### src/rtl/cam_capture_pkg.sv
// Shared camera/image parameters: default sensor and stored-image geometry,
// RGB444 bit positions and the capture FSM state encoding.
package cam_capture_pkg;

  localparam int c_in_cols_def     = 160;
  localparam int c_in_rows_def     = 120;
  localparam int c_img_cols_def    = 80;
  localparam int c_img_rows_def    = 60;
  localparam int c_nb_img_pxls_def = 13;
  localparam int c_nb_buf_def      = 12;

  // MSB of each 4-bit colour field inside a stored pixel word
  localparam int c_msb_red   = 11;
  localparam int c_msb_green = 7;
  localparam int c_msb_blue  = 3;

  typedef enum logic [1:0] {
    IDLE       = 2'd0,
    WAIT_FRAME = 2'd1,
    CAPTURE    = 2'd2
  } cap_state_e;

endpackage

### src/rtl/rgb444_assembler.sv
// Pairs camera bytes into RGB444 pixels; a clear (line end or not capturing)
// drops any half-received pixel so the next byte is always a first byte.
module rgb444_assembler
  import cam_capture_pkg::*;
#(
  parameter int c_nb_buf = c_nb_buf_def
) (
  input  logic                clk,
  input  logic                rst,
  input  logic                clear,
  input  logic                byte_valid,
  input  logic [7:0]          data,
  output logic                pxl_valid,
  output logic [c_nb_buf-1:0] pxl
);

  logic       phase;
  logic [3:0] red;

  always_ff @(posedge clk or negedge rst) begin
    if (!rst) begin
      phase <= 1'b0;
      red   <= 4'd0;
    end else if (clear) begin
      phase <= 1'b0;
    end else if (byte_valid) begin
      phase <= ~phase;
      if (!phase) red <= data[3:0];
    end
  end

  always_comb begin
    pxl                    = '0;
    pxl[c_msb_red   -: 4]  = red;
    pxl[c_msb_green -: 4]  = data[7:4];
    pxl[c_msb_blue  -: 4]  = data[3:0];
    pxl_valid              = byte_valid && phase && !clear;
  end

endmodule

### src/rtl/cam_capture.sv
// Camera frame capture: waits for a vsync high-to-low, assembles RGB444 pixels
// and stores every second pixel of every second line into the frame buffer.
module cam_capture
  import cam_capture_pkg::*;
#(
  parameter int c_in_cols     = c_in_cols_def,
  parameter int c_in_rows     = c_in_rows_def,
  parameter int c_img_cols    = c_img_cols_def,
  parameter int c_img_rows    = c_img_rows_def,
  parameter int c_nb_img_pxls = c_nb_img_pxls_def,
  parameter int c_nb_buf      = c_nb_buf_def
) (
  input  logic                     clk,
  input  logic                     rst,
  input  logic                     cap_en,
  input  logic                     cam_vsync,
  input  logic                     cam_href,
  input  logic [7:0]               cam_data,
  output logic                     orig_we,
  output logic [c_nb_img_pxls-1:0] orig_addr,
  output logic [c_nb_buf-1:0]      orig_pxl,
  output logic                     frame_done,
  output cap_state_e               dbg_state
);

  localparam int c_nb_col = $clog2(c_in_cols + 1);
  localparam int c_nb_row = $clog2(c_in_rows + 1);
  localparam logic [c_nb_col-1:0]      c_col_lim = c_nb_col'(c_in_cols);
  localparam logic [c_nb_row-1:0]      c_row_lim = c_nb_row'(c_in_rows);
  localparam logic [c_nb_img_pxls-1:0] c_last    = c_nb_img_pxls'(c_img_cols * c_img_rows - 1);

  cap_state_e state, state_nxt;

  logic                     capturing;
  logic                     done_evt;
  logic                     href_d;
  logic                     line_end;
  logic                     byte_valid;
  logic                     pxl_valid;
  logic                     wr_fire;
  logic                     full;
  logic [c_nb_col-1:0]      in_col;
  logic [c_nb_row-1:0]      in_row;
  logic [c_nb_img_pxls-1:0] wr_addr;
  logic [c_nb_buf-1:0]      asm_pxl;

  always_ff @(posedge clk or negedge rst) begin
    if (!rst) state <= IDLE;
    else      state <= state_nxt;
  end

  // The entry into WAIT_FRAME always happens with vsync high, so the first
  // low sample there is the high-to-low edge that starts a frame.
  always_comb begin
    state_nxt = state;
    case (state)
      IDLE:       if (cap_en && cam_vsync) state_nxt = WAIT_FRAME;
      WAIT_FRAME: if (!cam_vsync)          state_nxt = CAPTURE;
      CAPTURE: begin
        if (full)           state_nxt = IDLE;
        else if (cam_vsync) state_nxt = WAIT_FRAME;
      end
      default:              state_nxt = IDLE;
    endcase
  end

  always_comb begin
    capturing = (state == CAPTURE);
    done_evt  = capturing && full;
    dbg_state = state;
  end

  always_comb begin
    line_end   = capturing && href_d && !cam_href;
    byte_valid = capturing && cam_href;
    wr_fire    = pxl_valid && !cam_vsync && !full &&
                 !in_col[0] && !in_row[0] &&
                 (in_col < c_col_lim) && (in_row < c_row_lim);
  end

  rgb444_assembler #(
    .c_nb_buf (c_nb_buf)
  ) u_asm (
    .clk        (clk),
    .rst        (rst),
    .clear      (line_end || !capturing),
    .byte_valid (byte_valid),
    .data       (cam_data),
    .pxl_valid  (pxl_valid),
    .pxl        (asm_pxl)
  );

  always_ff @(posedge clk or negedge rst) begin
    if (!rst) begin
      href_d     <= 1'b0;
      orig_we    <= 1'b0;
      orig_addr  <= '0;
      orig_pxl   <= '0;
      frame_done <= 1'b0;
      in_col     <= '0;
      in_row     <= '0;
      wr_addr    <= '0;
      full       <= 1'b0;
    end else begin
      href_d     <= cam_href;
      orig_we    <= wr_fire;
      frame_done <= done_evt;
      if (wr_fire) begin
        orig_addr <= wr_addr;
        orig_pxl  <= asm_pxl;
      end
      if (!capturing) begin
        in_col  <= '0;
        in_row  <= '0;
        wr_addr <= '0;
        full    <= 1'b0;
      end else begin
        // Counters saturate at the sensor size so oversized input never wraps
        if (line_end) begin
          in_col <= '0;
          if (in_row != c_row_lim) in_row <= in_row + 1'b1;
        end else if (pxl_valid && (in_col != c_col_lim)) begin
          in_col <= in_col + 1'b1;
        end
        if (wr_fire) begin
          if (wr_addr == c_last) full    <= 1'b1;
          else                   wr_addr <= wr_addr + 1'b1;
        end
      end
    end
  end

endmodule

### config.mk
export PLATFORM = asap7
export DESIGN_NAME = cam_capture
export DESIGN_NICKNAME = d
export VERILOG_FILES = /design/src/rtl/cam_capture_pkg.sv /design/src/rtl/rgb444_assembler.sv /design/src/rtl/cam_capture.sv
export SDC_FILE = /design/constraint.sdc
export NUM_CORES = 1
export LEC_CHECK = 0
export BUFFER_PORTS_ARGS = -buffer_cell BUFx2_ASAP7_75t_R
export CAP_MARGIN = 15
export CORE_AREA = 0.8 0.8 12.6 12.8
export CORNER = WC
export CTS_CLUSTER_DIAMETER = 15
export DETAILED_ROUTE_END_ITERATION = 12
export DIE_AREA = 0 0 13.4 13.6
export MAX_ROUTING_LAYER = M5
export PLACE_DENSITY = 0.54
export SYNTH_ARGS = -nofsm -noshare
export SYNTH_HDL_FRONTEND = slang
export SYNTH_SLANG_ARGS = --single-unit
### constraint.sdc
# times in ps, capacitances in fF
create_clock -name clk -period 460 [get_ports clk]
set_input_delay 92 -clock clk [delete_from_list [all_inputs] [get_ports clk]]
set_output_delay 92 -clock clk [all_outputs]
set_load 1 [all_outputs]
==> results of run 1 <==
## worst register-to-register path: stages (launching register included)
cell and delay [ps]:
DFFASRHQNx1_ASAP7_75t_R 111, NOR2x1_ASAP7_75t_R 30, OR5x1_ASAP7_75t_R 79, OR4x1_ASAP7_75t_R 77
BUFx2_ASAP7_75t_R 51, OAI21x1_ASAP7_75t_R 22, AND3x2_ASAP7_75t_R 42
## path summary, 6_finish.rpt
path                            startpoint           end  slack, ps  cells after the start
max in group asynchronous              rst   orig_pxl[0]        290                      3
worst max register to register   in_col[7]    wr_addr[5]         20                      6
worst max-delay path             in_col[7]    wr_addr[5]         20                      6
worst min register to register   in_col[3]     in_col[3]         89                      1
min in group clk                 cam_vsync  dbg_state[0]         28                      2
worst min-delay path                   rst   orig_pxl[2]         27                      2
## power breakdown
group	switching (mW)	internal, mW
combinational	0.0224	0.0232
clock	0.0443	0.0596
sequential	0.00705	0.100
## stage by stage
stage | util, % | total power [mW] | hold slack (ps)
after floorplan | - | 0.140 | 63.8
after global placement | 39.9 | 0.156 | 88.1
after detailed placement | 39.9 | 0.156 | 88.9
after CTS | 41.3 | 0.260 | 1.28
after global routing | 41.3 | 0.268 | 19.9
final | 41.3 | 0.257 | 27.0
## registers in the layout, summed over array words and instances, names as in the netlist
name,flops
dbg_state,2
frame_done,1
full,1
href_d,1
in_col,8
in_row,7
orig_addr,13
orig_pxl,12
orig_we,1
u_asm.phase,1
u_asm.red,4
wr_addr,13
## cell usage after synthesis (all sizes together), types with 5 or more instances
cell	instances	share of area, %
DFFASRHQN	64	51
INV	48	4.5
NAND2	28	5.2
OA21	24	5.2
AND3	22	4.1
AND2	18	3.3
OR3	17	3.1
AO21	16	3.0
BUF	16	3.4
OR2	10	1.8
OR4	10	2.2
OAI21	9	2.2
NOR2	8	1.5
AND4	5	1.1
OR5	5	1.2
## cell families after synthesis
family | Yosys count | synth area share (%)
and+or+nand+nor | 128 | 25.0
xor gates and xnor gates | 6 | 2.06
other | 1 | 0.0924
DFF | 64 | 51.3
AOI/OAI and AO/OA | 60 | 13.7
buffers and inverters | 64 | 7.92
## layout make-up
class / instances / area, um2 / share of cell area, %
multi-input combinational: 194 / 19.3 / 33.3
sequential: 64 / 24.3 / 42.0
tap: 88 / 2.57 / 4.44
inverter: 48 / 2.13 / 3.68
clock buffer: 15 / 1.90 / 3.28
clock inverter: 1 / 0.0729 / 0.126
tie: 64 / 2.80 / 4.84
timing repair buffer: 63 / 4.80 / 8.30
## metal layers
layer / up-vias / share of wire (%) / GRT usage (%)
M5: 0 / 3.9 / 2.59
M1: 1246 / - / -
M3: 105 / 48 / 11.9
M4: 35 / 5.2 / 2.19
M7: - / 0 / -
M2: 1777 / 42 / 14.3
M6: 0 / 0 / -
==> impl_results.md, run 1 <==
* Status: complete, no violations
* Global-route wire length before repair at 1420 um
* Y dimension of the die at roughly 14 um
* Floorplan die width at 13.4 um
* Critical path arrival at 501 ps
* Max stage delay cell, worst path: DFFASRHQNx1_ASAP7_75t_R
* Largest fanout on the critical path at 5
* Antenna diode count at 0
* Worst slew slack as a fraction of its limit at between 50% and 60%
* Number of warnings reported in the yosys synthesis log at 1
* Unique masters post-synth at 31
* Congestion Overflow GR at 0
* Worst slack at placement at between 20 and 25 ps
* Final Hold Fails at 0
* Data required, critical path at roughly 520 ps
* Category of the most critical setup path: flop to flop
* Summed instance area of the synthesized netlist at 47.3 um2
* Length of routed M4 wiring at 44 um
* Ratio of cells with drive above 1 in the final layout at 32.5%
* Setup TNS after final layout at 0 ps
* Routability congestion estimate at 0.552
* Count of pins on the block boundary at 42
* P&R area growth vs syn at 22.1%
* # placed instances at 520
* Post-synthesis cell count at 323
* TritonCTS clock tree: done
* Number of DRC violations after detailed-routing iteration 0 at 72
* Clock tree skew after final layout at 6.42 ps
* Vias in the first global route at 2,991
* Portion of the clock cycle consumed by the worst path in the final layout at between 90 and 100%
* Inserted Clock Buffers at 9
* Hold Buf Count CTS at 0
* Via count at 3,163
* Shortest period the worst path allows at 440 ps
* Worst-skew pair later-pin latency at ~91 ps
* Global router's overall resource usage at 8.19%
* Maximum number of pins on one net before global-route repair at 45
* Count of buffers inserted at the top-level ports at 41
* MaxCap Viol Count at 0
* Core area at around 140 um2
* M3 routed wirelength at 411 um
* Leakage at 592 nW
* Primary FF master, synth: DFFASRHQNx1_ASAP7_75t_R
* Final ANT Viol Nets at 0
* Setup repair after global routing missed its margin: false
* Buffering stage count on the worst path with inverters included at 1
* Post-route cell area at ~58 um2
* Max IR drop VDD at 1060 uV
* Cells resized by post-CTS repair at 0
* Average wire per cell in the routed design at ~1.6 um
* Cell-by-cell trace of the critical path: NOR2x1 -> OR5x1 -> OR4x1 -> BUFx2 -> OAI21x1 -> AND3x2
* Commonest cells after routing, fill and taps aside: DFFASRHQNx1_ASAP7_75t_R (64), TIEHIx1_ASAP7_75t_R (64), BUFx2_ASAP7_75t_R (60), INVx1_ASAP7_75t_R (46), NAND2x1_ASAP7_75t_R (28)
* Drt total wl at 848 um
* Post-synthesis average cell area at 0.146 um2
* Wire length the detailed router placed on M2 at 358 um
* F_max at about 2.3 GHz
* Number of setup violations in the final report at 0
* Initial standard-cell utilization of the core at 33.8%
* Classification of the worst-slack hold path: input pin to async pin
* Total number of H-tree levels at 3
* Row cnt at 44
* CP max stage delay at 111 ps
* Number of detailed-route iterations in the first pass at 3
* Root Buffer Master: BUFx4_ASAP7_75t_R
* Share of flip-flops with an asynchronous set or reset after synthesis at 100%
* Measured slew at the worst slew-check pin at 130 ps
* Proportion of synthesized chip area in sequential cells at 51.3%
* Setup repair bufs after CTS at 0
* Critical path endpoint category: flop
* Category of cells accounting for the largest share of critical-path delay: simple AND/OR/NAND/NOR gates
* Number of inserted filler cells in the final layout at 725
* Placed Instance Area at 55.7 um2
* Clock transition time at the flip-flop clock pins of the worst setup and hold paths at ~32 ps
* Seq cells post-synth at 64
* Final instance count without filler cells at 537
* Maximum root-to-sink buffer count at 2
* Final max-slew violation count at 0
* Final net count at 457
* Number of sinks handled by clock tree synthesis at 64
* Total half-perimeter wirelength after legalization and detailed placement at 632 um
* Final WS setup at 19.7 ps
* Startpoint types: flop
* Power density over the cells at 4450 mW/mm2
* Full die area at 182 um2
* Vias per cell at 5.89
* Post-detailed-route DRC marker count at 0
Power figures use the tool's default switching activity.
==> inputs of run 2 (changes only) <==
--- a/config.mk
+++ b/config.mk
@@ -7,13 +7,15 @@
 export LEC_CHECK = 0
 export BUFFER_PORTS_ARGS = -buffer_cell BUFx2_ASAP7_75t_R
 export CAP_MARGIN = 15
-export CORE_AREA = 0.8 0.8 12.6 12.8
+export CORE_AREA = 0.8 0.8 12.5 12.7
 export CORNER = WC
 export CTS_CLUSTER_DIAMETER = 15
 export DETAILED_ROUTE_END_ITERATION = 12
-export DIE_AREA = 0 0 13.4 13.6
+export DIE_AREA = 0 0 13.3 13.5
 export MAX_ROUTING_LAYER = M5
-export PLACE_DENSITY = 0.54
+export PLACE_DENSITY = 0.55
 export SYNTH_ARGS = -nofsm -noshare
 export SYNTH_HDL_FRONTEND = slang
+export SYNTH_HIERARCHICAL = 1
+export SYNTH_MINIMUM_KEEP_SIZE = 0
 export SYNTH_SLANG_ARGS = --single-unit
==> run 2 against run 1 <==
  * The flow now finishes with violations (setup timing)
  * Die area is 1.5% lower
  * Clock-buffer cell count shrank 1
  * Register-to-register slack worse by 62 ps
  * Critical endpoint is now wr_addr[12]
  * Largest cell class unchanged
==> impl_results.md, run 2 <==
* Status: complete, but fails checks
* Violated checks: setup timing
* Post-synthesis average cell area at 0.145 um2 (-0.92%)
* Total number of H-tree levels at 3 (unchanged)
* Post-route cell area at 60.2 um2 (+4.2%)
* Clock transition time at the flip-flop clock pins of the worst setup and hold paths at 34 ps (+2 ps)
* Core area at 139 um2 (-0.92%)
* Share of the synthesized area in the top cell type at 51.8% (+0.48 points)
* Measured slew at the worst slew-check pin at 153 ps (+22.9 ps)
* Routability congestion estimate at 0.558 (+0.98%)
* Share of flip-flops with an asynchronous set or reset after synthesis at 100% (unchanged)
* Final net count at 478 (+4.6%)
* Final ANT Viol Nets at 0 (unchanged)
* Ratio of cells with drive above 1 in the final layout at 38.8% (+6.3 points)
* Max IR drop VDD at 980 uV (-7.7%)
* Worst slack at placement at -81.2 ps (-105 ps)
* Seq cells post-synth at 64 (unchanged)
* Critical path endpoint category: flop
* Row cnt at 44 (unchanged)
* Inserted Clock Buffers at 9 (unchanged)
* Drt total wl at 862 um (+1.7%)
* Crit path top cell by count: INVx2_ASAP7_75t_R
* Primary FF master, synth: DFFASRHQNx1_ASAP7_75t_R
* Critical Path Source: href_d
* P&R area growth vs syn at 28.4%
* Final max-slew violation count at 0 (unchanged)
* Commonest cells after routing, fill and taps aside: BUFx2_ASAP7_75t_R (71), DFFASRHQNx1_ASAP7_75t_R (64), TIEHIx1_ASAP7_75t_R (64), INVx1_ASAP7_75t_R (50)
* F_max at 1.99 GHz (-12%)
* Count of buffers inserted at the top-level ports at 41 (unchanged)
* Shortest period the worst path allows at 502 ps (+61.7 ps)
* Top flop regs: orig_addr (13), wr_addr (13), orig_pxl (12)
* Full die area at 180 um2 (-1.5%)
* Y dimension of the die at 13.5 um (-0.74%)
* Startpoint types: flop
* MaxCap Viol Count at 0 (unchanged)
* CP max stage delay at 90 ps (-20 ps)
* Category of the most critical setup path: flop to flop
* Worst-skew pair later-pin latency at 92 ps (about the same)
* Number of sinks handled by clock tree synthesis at 64 (unchanged)
* Most common cell after layout, fill and taps aside: BUFx2_ASAP7_75t_R
* Vias in the first global route at 3,093 (+3.4%)
* Final instance count without filler cells at 557 (+3.7%)
* Total Power Consumption at 0.202 mW (-21%)
* Buffering stage count on the worst path with inverters included at 4 (+3)
* Critical path arrival at 566 ps (+65 ps)
* Number of DRC violations after detailed-routing iteration 0 at 62 (-14%)
* Root Buffer Master: BUFx4_ASAP7_75t_R
* Maximum root-to-sink buffer count at 2 (unchanged)
* Proportion of synthesized chip area in sequential cells at 51.8% (+0.48 points)
* Category of cells accounting for the largest share of critical-path delay: simple AND/OR/NAND/NOR gates
* Maximum number of pins on one net before global-route repair at 35 (-22%)
* Number of setup violations in the final report at 43 (+43)
* Floorplan die width at 13.3 um (-0.75%)
* Leakage at 712 nW (+20%)
* Vias per cell at 5.79 (-1.7%)
* TritonCTS clock tree: done
* Summed instance area of the synthesized netlist at 46.9 um2 (-0.92%)
* Synth top cells by count: DFFASRHQNx1_ASAP7_75t_R (64), INVx1_ASAP7_75t_R (54), AND3x1_ASAP7_75t_R (24)
* Number of detailed-route iterations in the first pass at 3 (unchanged)
* Largest fanout on the critical path at 5 (unchanged)
* Portion of the clock cycle consumed by the worst path in the final layout at 109% (+13 points)
* Global-route wire length before repair at 1420 um (about the same)
* Unique masters post-synth at 31 (unchanged)
* Classification of the worst-slack hold path: input pin to async pin
* Final WS setup at -42.0 ps (-61.7 ps)
* Post-synthesis cell type with the largest combined area: DFFASRHQNx1_ASAP7_75t_R
* Cell-by-cell trace of the critical path: OR2x2 -> AND3x2 -> INVx2 -> INVx2 -> AND3x1 -> AND5x1 -> NAND3x1 -> INVx2 -> BUFx6f -> AND5x2 -> AO21x2
* Worst slack on hold paths at 11.4 ps (-15.6 ps)
* Final Hold Fails at 0 (unchanged)
* Total half-perimeter wirelength after legalization and detailed placement at 618 um (-2.3%)
* Number of warnings reported in the yosys synthesis log at 33 (+32)
* Post-synthesis cell count at 323 (unchanged)
* Count of pins on the block boundary at 42 (unchanged)
* Clock tree skew after final layout at 6.16 ps (-0.261 ps)
* Placed Instance Area at 57.2 um2 (+2.6%)
* # placed instances at 535 (+2.9%)
* Via count at 3,225 (+2.0%)
* Reg-to-reg startpoint: href_d
* Power density over the cells at 3350 mW/mm2 (-25%)
* Setup repair after global routing missed its margin: true
* Congestion Overflow GR at 0 (unchanged)
* Biggest area contributors in the synthesized netlist: DFFASRHQNx1_ASAP7_75t_R (52%), INVx1_ASAP7_75t_R (5.0%), AND3x1_ASAP7_75t_R (4.5%)
* Average wire per cell in the routed design at 1.55 um (-2.0%)
* Data required, critical path at 524 ps (+3 ps)
* Max stage delay cell, worst path: DFFASRHQNx1_ASAP7_75t_R
* Initial standard-cell utilization of the core at 33.8% (about the same)
* Cell with the most instances after synthesis: DFFASRHQNx1_ASAP7_75t_R
* Post-detailed-route DRC marker count at 0 (unchanged)
* Global router's overall resource usage at 8.20% (+0.0085 points)
* Antenna diode count at 0 (unchanged)
* Worst slew slack as a fraction of its limit at 52.2% (-7.1 points)
-- run 2: changes by cell type after synthesis, sizes merged, moves of 6 or more --
cell,delta
AO21,+7
OAI21,-6
INV,+9
AND4,+6
OR3,-6
-- run 2: power by group --
| group | total [mW] | internal (mW) | switching (mW) |
|---|---|---|---|
| Sequential | 0.0769 | 0.0759 | 0.000896 |
| Clock | 0.103 | 0.0568 | 0.0461 |
| Combinational | 0.0222 | 0.00845 | 0.0132 |
| Total | 0.202 | 0.141 | 0.0601 |
-- run 2: per-stage QoR --
step | TNS, ps | util, %
after floorplan | -4989 | -
after global placement | -2590 | 41.3
after detailed placement | -2780 | 41.3
after CTS | -1243 | 43.1
after global routing | -1806 | 43.4
final | -1164 | 43.4
-- run 2: cells by family (layout without fill, tap and decap cells) --
| group | after synthesis | after routing | share of synthesized area [%] |
|---|---|---|---|
| compound gates | 57 | 57 | 14.0 |
| xor+xnor | 5 | 5 | 1.71 |
| buf+inv | 78 | 162 | 8.86 |
| flops | 64 | 64 | 51.8 |
| other cells | 2 | 64 | 0.187 |
| simple gates | 117 | 117 | 23.5 |
-- run 2: layer usage --
layer / vias to the layer above / track usage [%] / share of wire [%] / wire, um
M5: 0 / 2.89 / 3.9 / 34
M1: 1274 / - / - / -
M7: - / - / 0 / 0
M3: 117 / 11.8 / 49 / 420
M6: 0 / - / 0 / 0
M2: 1795 / 14.6 / 42 / 360
M4: 39 / 1.84 / 5.3 / 46
-- run 2: repair_timing --
item                                    CTS  global route
cloned                                    1             1
pin swaps                                11             9
endpoints found under the setup margin   44            46
setup buffers                             5             2
hold buffers                              0             0
gates resized for setup                  11             7
-- run 2: path summary, 6_finish.rpt --
path,slack [ps],depth (start not counted),end
setup / recovery,-42,11,wr_addr[12]
hold / removal,11,1,orig_addr[1]
setup reg to reg,-42,11,wr_addr[12]
hold reg to reg,84,1,orig_addr[0]
max in group asynchronous,325,2,in_col[0]
min in group clk,22,2,dbg_state[0]
-- run 2: final cells by class --
class | count | area [um2]
Fill cell | 732 | 78.4
Sequential cell | 64 | 24.3
Multi-Input combinational cell | 179 | 18.6
Timing Repair Buffer | 90 | 7.49
Tie cell | 64 | 2.80
Inverter | 57 | 2.60
Tap cell | 88 | 2.57
Clock buffer | 14 | 1.78
Clock inverter | 1 | 0.0729
==> inputs of run 3 (changes only) <==
--- a/config.mk
+++ b/config.mk
@@ -9,6 +9,7 @@
 export CAP_MARGIN = 15
 export CORE_AREA = 0.8 0.8 12.5 12.7
 export CORNER = WC
+export CTS_BUF_LIST = BUFx4_ASAP7_75t_R BUFx8_ASAP7_75t_R
 export CTS_CLUSTER_DIAMETER = 15
 export DETAILED_ROUTE_END_ITERATION = 12
 export DIE_AREA = 0 0 13.3 13.5
==> constraint.sdc (replaced) <==
# times in ps, capacitances in fF
create_clock -name clk -period 520 [get_ports clk]
set_input_delay 104 -clock clk [delete_from_list [all_inputs] [get_ports clk]]
set_output_delay 104 -clock clk [all_outputs]
set_load 1 [all_outputs]
==> run 3 against run 2 <==
  * The run now ends clean
  * Critical path depth stayed put
  * Design area is 2.9% lower
  * Global-route usage is 0.22 points lower
  * Routed wire length is 3.0% lower
  * Clock skew hardly changed
  * First-iteration DRC count is 15% higher
  * Combinational power is 18% lower
  * Via count is 1.5% lower
  * Die area stayed put
  * Clock-buffer cell count is 1 lower
  * Worst hold slack better by 25 ps
  * Sequential share of layout area is 1.2 points higher
  * Highest routed layer unchanged
==> impl_results.md, run 3 (synthesis results as in run 2) <==
* Number of detailed-route iterations in the first pass at 2 (-1)
* Hold Buf Count CTS at 0 (unchanged)
* Congestion Overflow GR at 0 (unchanged)
* Maximum number of pins on one net before global-route repair at 40 (+14%)
* MaxCap Viol Count at 0 (unchanged)
* Origin of the worst min-delay path: cam_vsync
* Core area at 139 um2 (unchanged)
* Critical path endpoint category: flop
* Total half-perimeter wirelength after legalization and detailed placement at 603 um (-2.4%)
* Maximum root-to-sink buffer count at 2 (unchanged)
* Count of pins on the block boundary at 42 (unchanged)
* Leakage at 655 nW (-8.0%)
* Share of power burned in registers at 40.5% (+2.4 points)
* Worst Hold Endpoint: dbg_state[0]
* Total Power Consumption at 0.168 mW (-17%)
* Worst Hold Path Cells at 2
* TritonCTS clock tree: done
* Full die area at 180 um2 (unchanged)
* Reg2reg path depth at 11 (unchanged)
* Clock tree skew after final layout at 6.16 ps (+0.000840 ps)
* Part of the total power dissipated in the clock network at 48.7% (-2.2 points)
* Worst-skew pair later-pin latency at 90 ps (-2 ps)
* Final max-slew violation count at 0 (unchanged)
* Utilization after layout at 42.2% (-1.3 points)
* Final Hold Fails at 0 (unchanged)
* Length of routed M4 wiring at 46 um (unchanged)
* Worst slack on hold paths at 36.4 ps (+25.0 ps)
* Commonest cells after routing, fill and taps aside: DFFASRHQNx1_ASAP7_75t_R (64), TIEHIx1_ASAP7_75t_R (64), BUFx2_ASAP7_75t_R (63), INVx1_ASAP7_75t_R (50), AND3x1_ASAP7_75t_R (23)
* Data required, critical path at 582 ps (+57 ps)
* Worst slew slack as a fraction of its limit at 44.1% (-8.2 points)
* Shortest period the worst path allows at 504 ps (+2.49 ps)
* Placed Instance Area at 55.8 um2 (-2.4%)
* Portion of the clock cycle consumed by the worst path in the final layout at 97.0% (-12 points)
* Clock transition time at the flip-flop clock pins of the worst setup and hold paths at 31 ps (-2 ps)
* Global-route wire length before repair at 1400 um (-1.6%)
* Wire length the detailed router placed on M2 at 346 um (-3.9%)
* Critical path arrival at 566 ps (about the same)
* Worst reg2reg endpoint: in_col[6]
* Total number of H-tree levels at 3 (unchanged)
* Number of inserted filler cells in the final layout at 715 (-2.3%)
* Via count at 3,177 (-1.5%)
* Average wire per cell in the routed design at 1.55 um (-0.15%)
* Number of setup violations in the final report at 0 (-100%)
* Setup TNS after final layout at 0 ps (+1164 ps)
* Number of sinks handled by clock tree synthesis at 64 (unchanged)
* Root Buffer Master: BUFx4_ASAP7_75t_R
* Inserted Clock Buffers at 9 (unchanged)
* Measured slew at the worst slew-check pin at 179 ps (+26.1 ps)
* Ratio of cells with drive above 1 in the final layout at 36.9% (-1.9 points)
* Initial standard-cell utilization of the core at 33.8% (unchanged)
* Y dimension of the die at 13.5 um (unchanged)
* Net Sw Power at 0.0510 mW (-15%)
* Status: complete, no violations
* Reg-to-reg startpoint: dbg_state[1]
* Number of DRC violations after detailed-routing iteration 0 at 71 (+15%)
* Vias per cell at 5.87 (+1.4%)
* Sw Share at 30.3% (+0.52 points)
* Row cnt at 44 (unchanged)
* Post-detailed-route DRC marker count at 0 (unchanged)
* P&R area growth vs syn at 24.7%
* Max IR drop VDD at 1050 uV (+7.1%)
* Final net count at 461 (-3.6%)
* Classification of the worst-slack hold path: input pin to flop
* F_max at 1.98 GHz (-0.49%)
* Floorplan die width at 13.3 um (unchanged)
* Post-route cell area at 58.5 um2 (-2.9%)
* Largest fanout on the critical path at 3 (-2)
* Count of buffers inserted at the top-level ports at 41 (unchanged)
* Setup repair after global routing missed its margin: false
* Top flop regs: orig_addr (13), wr_addr (13), orig_pxl (12)
* Antenna diode count at 0 (unchanged)
* Vias in the first global route at 3,021 (-2.3%)
* Final ANT Viol Nets at 0 (unchanged)
* Reg2Reg Setup Slack at 16 ps (+58 ps)
* Startpoint types: flop
* M3 routed wirelength at 417 um (-0.71%)
* Drt total wl at 836 um (-3.0%)
* Internal at 0.117 mW (-17%)
* Global router's overall resource usage at 7.99% (-0.22 points)
* Power density over the cells at 2880 mW/mm2 (-14%)
* Routability congestion estimate at 0.536 (-3.9%)
* Category of the most critical setup path: flop to flop
* Part of the total power dissipated in combinational logic at 10.8% (-0.2 points)
run 3: cell count changes in the layout (fill, tap and decap cells not counted), moves of 2 or more:
cell and delta:
BUFx10_ASAP7_75t_R -3, BUFx2_ASAP7_75t_R -8, BUFx3_ASAP7_75t_R -4, BUFx6f_ASAP7_75t_R -7, BUFx8_ASAP7_75t_R +2, INVx2_ASAP7_75t_R +3
run 3: area by class of cell:
type                            count  area [um2]  share of cell area (%)
Sequential cell                    64        24.3                    41.5
Multi-Input combinational cell    179        18.8                    32.1
Timing Repair Buffer               73        5.73                    9.80
Tie cell                           64        2.80                    4.79
Inverter                           57        2.60                    4.44
Tap cell                           88        2.57                    4.39
Clock buffer                       13        1.55                    2.64
Clock inverter                      3       0.175                   0.299
run 3: timing repair:
item                       CTS  global route
setup buffers                0             5
resized for setup            0             7
setup endpoints to repair    0            32
run 3: how the worst max path moves through the flow:
| stage | startpoint | cells past startpoint | slack (ps) | to |
|---|---|---|---|---|
| CTS | dbg_state[1] | 11 | 0.9 | orig_addr[4] |
| finish | dbg_state[1] | 11 | 16 | in_col[6] |
| detailed placement | cam_href | 12 | -26 | orig_addr[4] |
| floorplan | dbg_state[1] | 11 | -77 | in_col[7] |
| global route | dbg_state[1] | 11 | 1 | in_col[6] |
| global placement | cam_href | 12 | -23 | in_col[6] |
run 3: worst max-delay path, stage by stage (launching register included):
cell                     delay, ps
DFFASRHQNx1_ASAP7_75t_R        103
INVx2_ASAP7_75t_R               23
AND3x1_ASAP7_75t_R              46
INVx2_ASAP7_75t_R               17
INVx2_ASAP7_75t_R               14
AND3x4_ASAP7_75t_R              38
INVx2_ASAP7_75t_R               12
OR5x1_ASAP7_75t_R               78
BUFx3_ASAP7_75t_R               36
OR3x1_ASAP7_75t_R               51
NAND2x1_ASAP7_75t_R             19
AND3x1_ASAP7_75t_R              39
run 3: stage by stage:
stage	setup slack, ps	std cells
finish	15.5	541
global route	1.15	541
detailed placement	-26.4	519
CTS	0.856	535
floorplan	-77.3	385
global placement	-22.8	519
run 3: power by group through the flow:
stage | clock network, mW | logic, mW | registers (mW)
after CTS | 0.0841 | 0.0180 | 0.0681
after floorplan | 0 | 0.0126 | 0.0699
after global placement | 0 | 0.0179 | 0.0700
final | 0.0820 | 0.0182 | 0.0681
after global routing | 0.0883 | 0.0196 | 0.0682
after detailed placement | 0 | 0.0180 | 0.0700
run 3: per-layer routing:
metal | vias to the layer above | global-route usage (%) | part of all wire, %
M1 | 1241 | - | -
M2 | 1796 | 13.7 | 41
M3 | 108 | 12.2 | 50
M4 | 32 | 1.95 | 5.5
M5 | 0 | 2.23 | 3.1
M6 | 0 | - | 0
M7 | - | - | 0
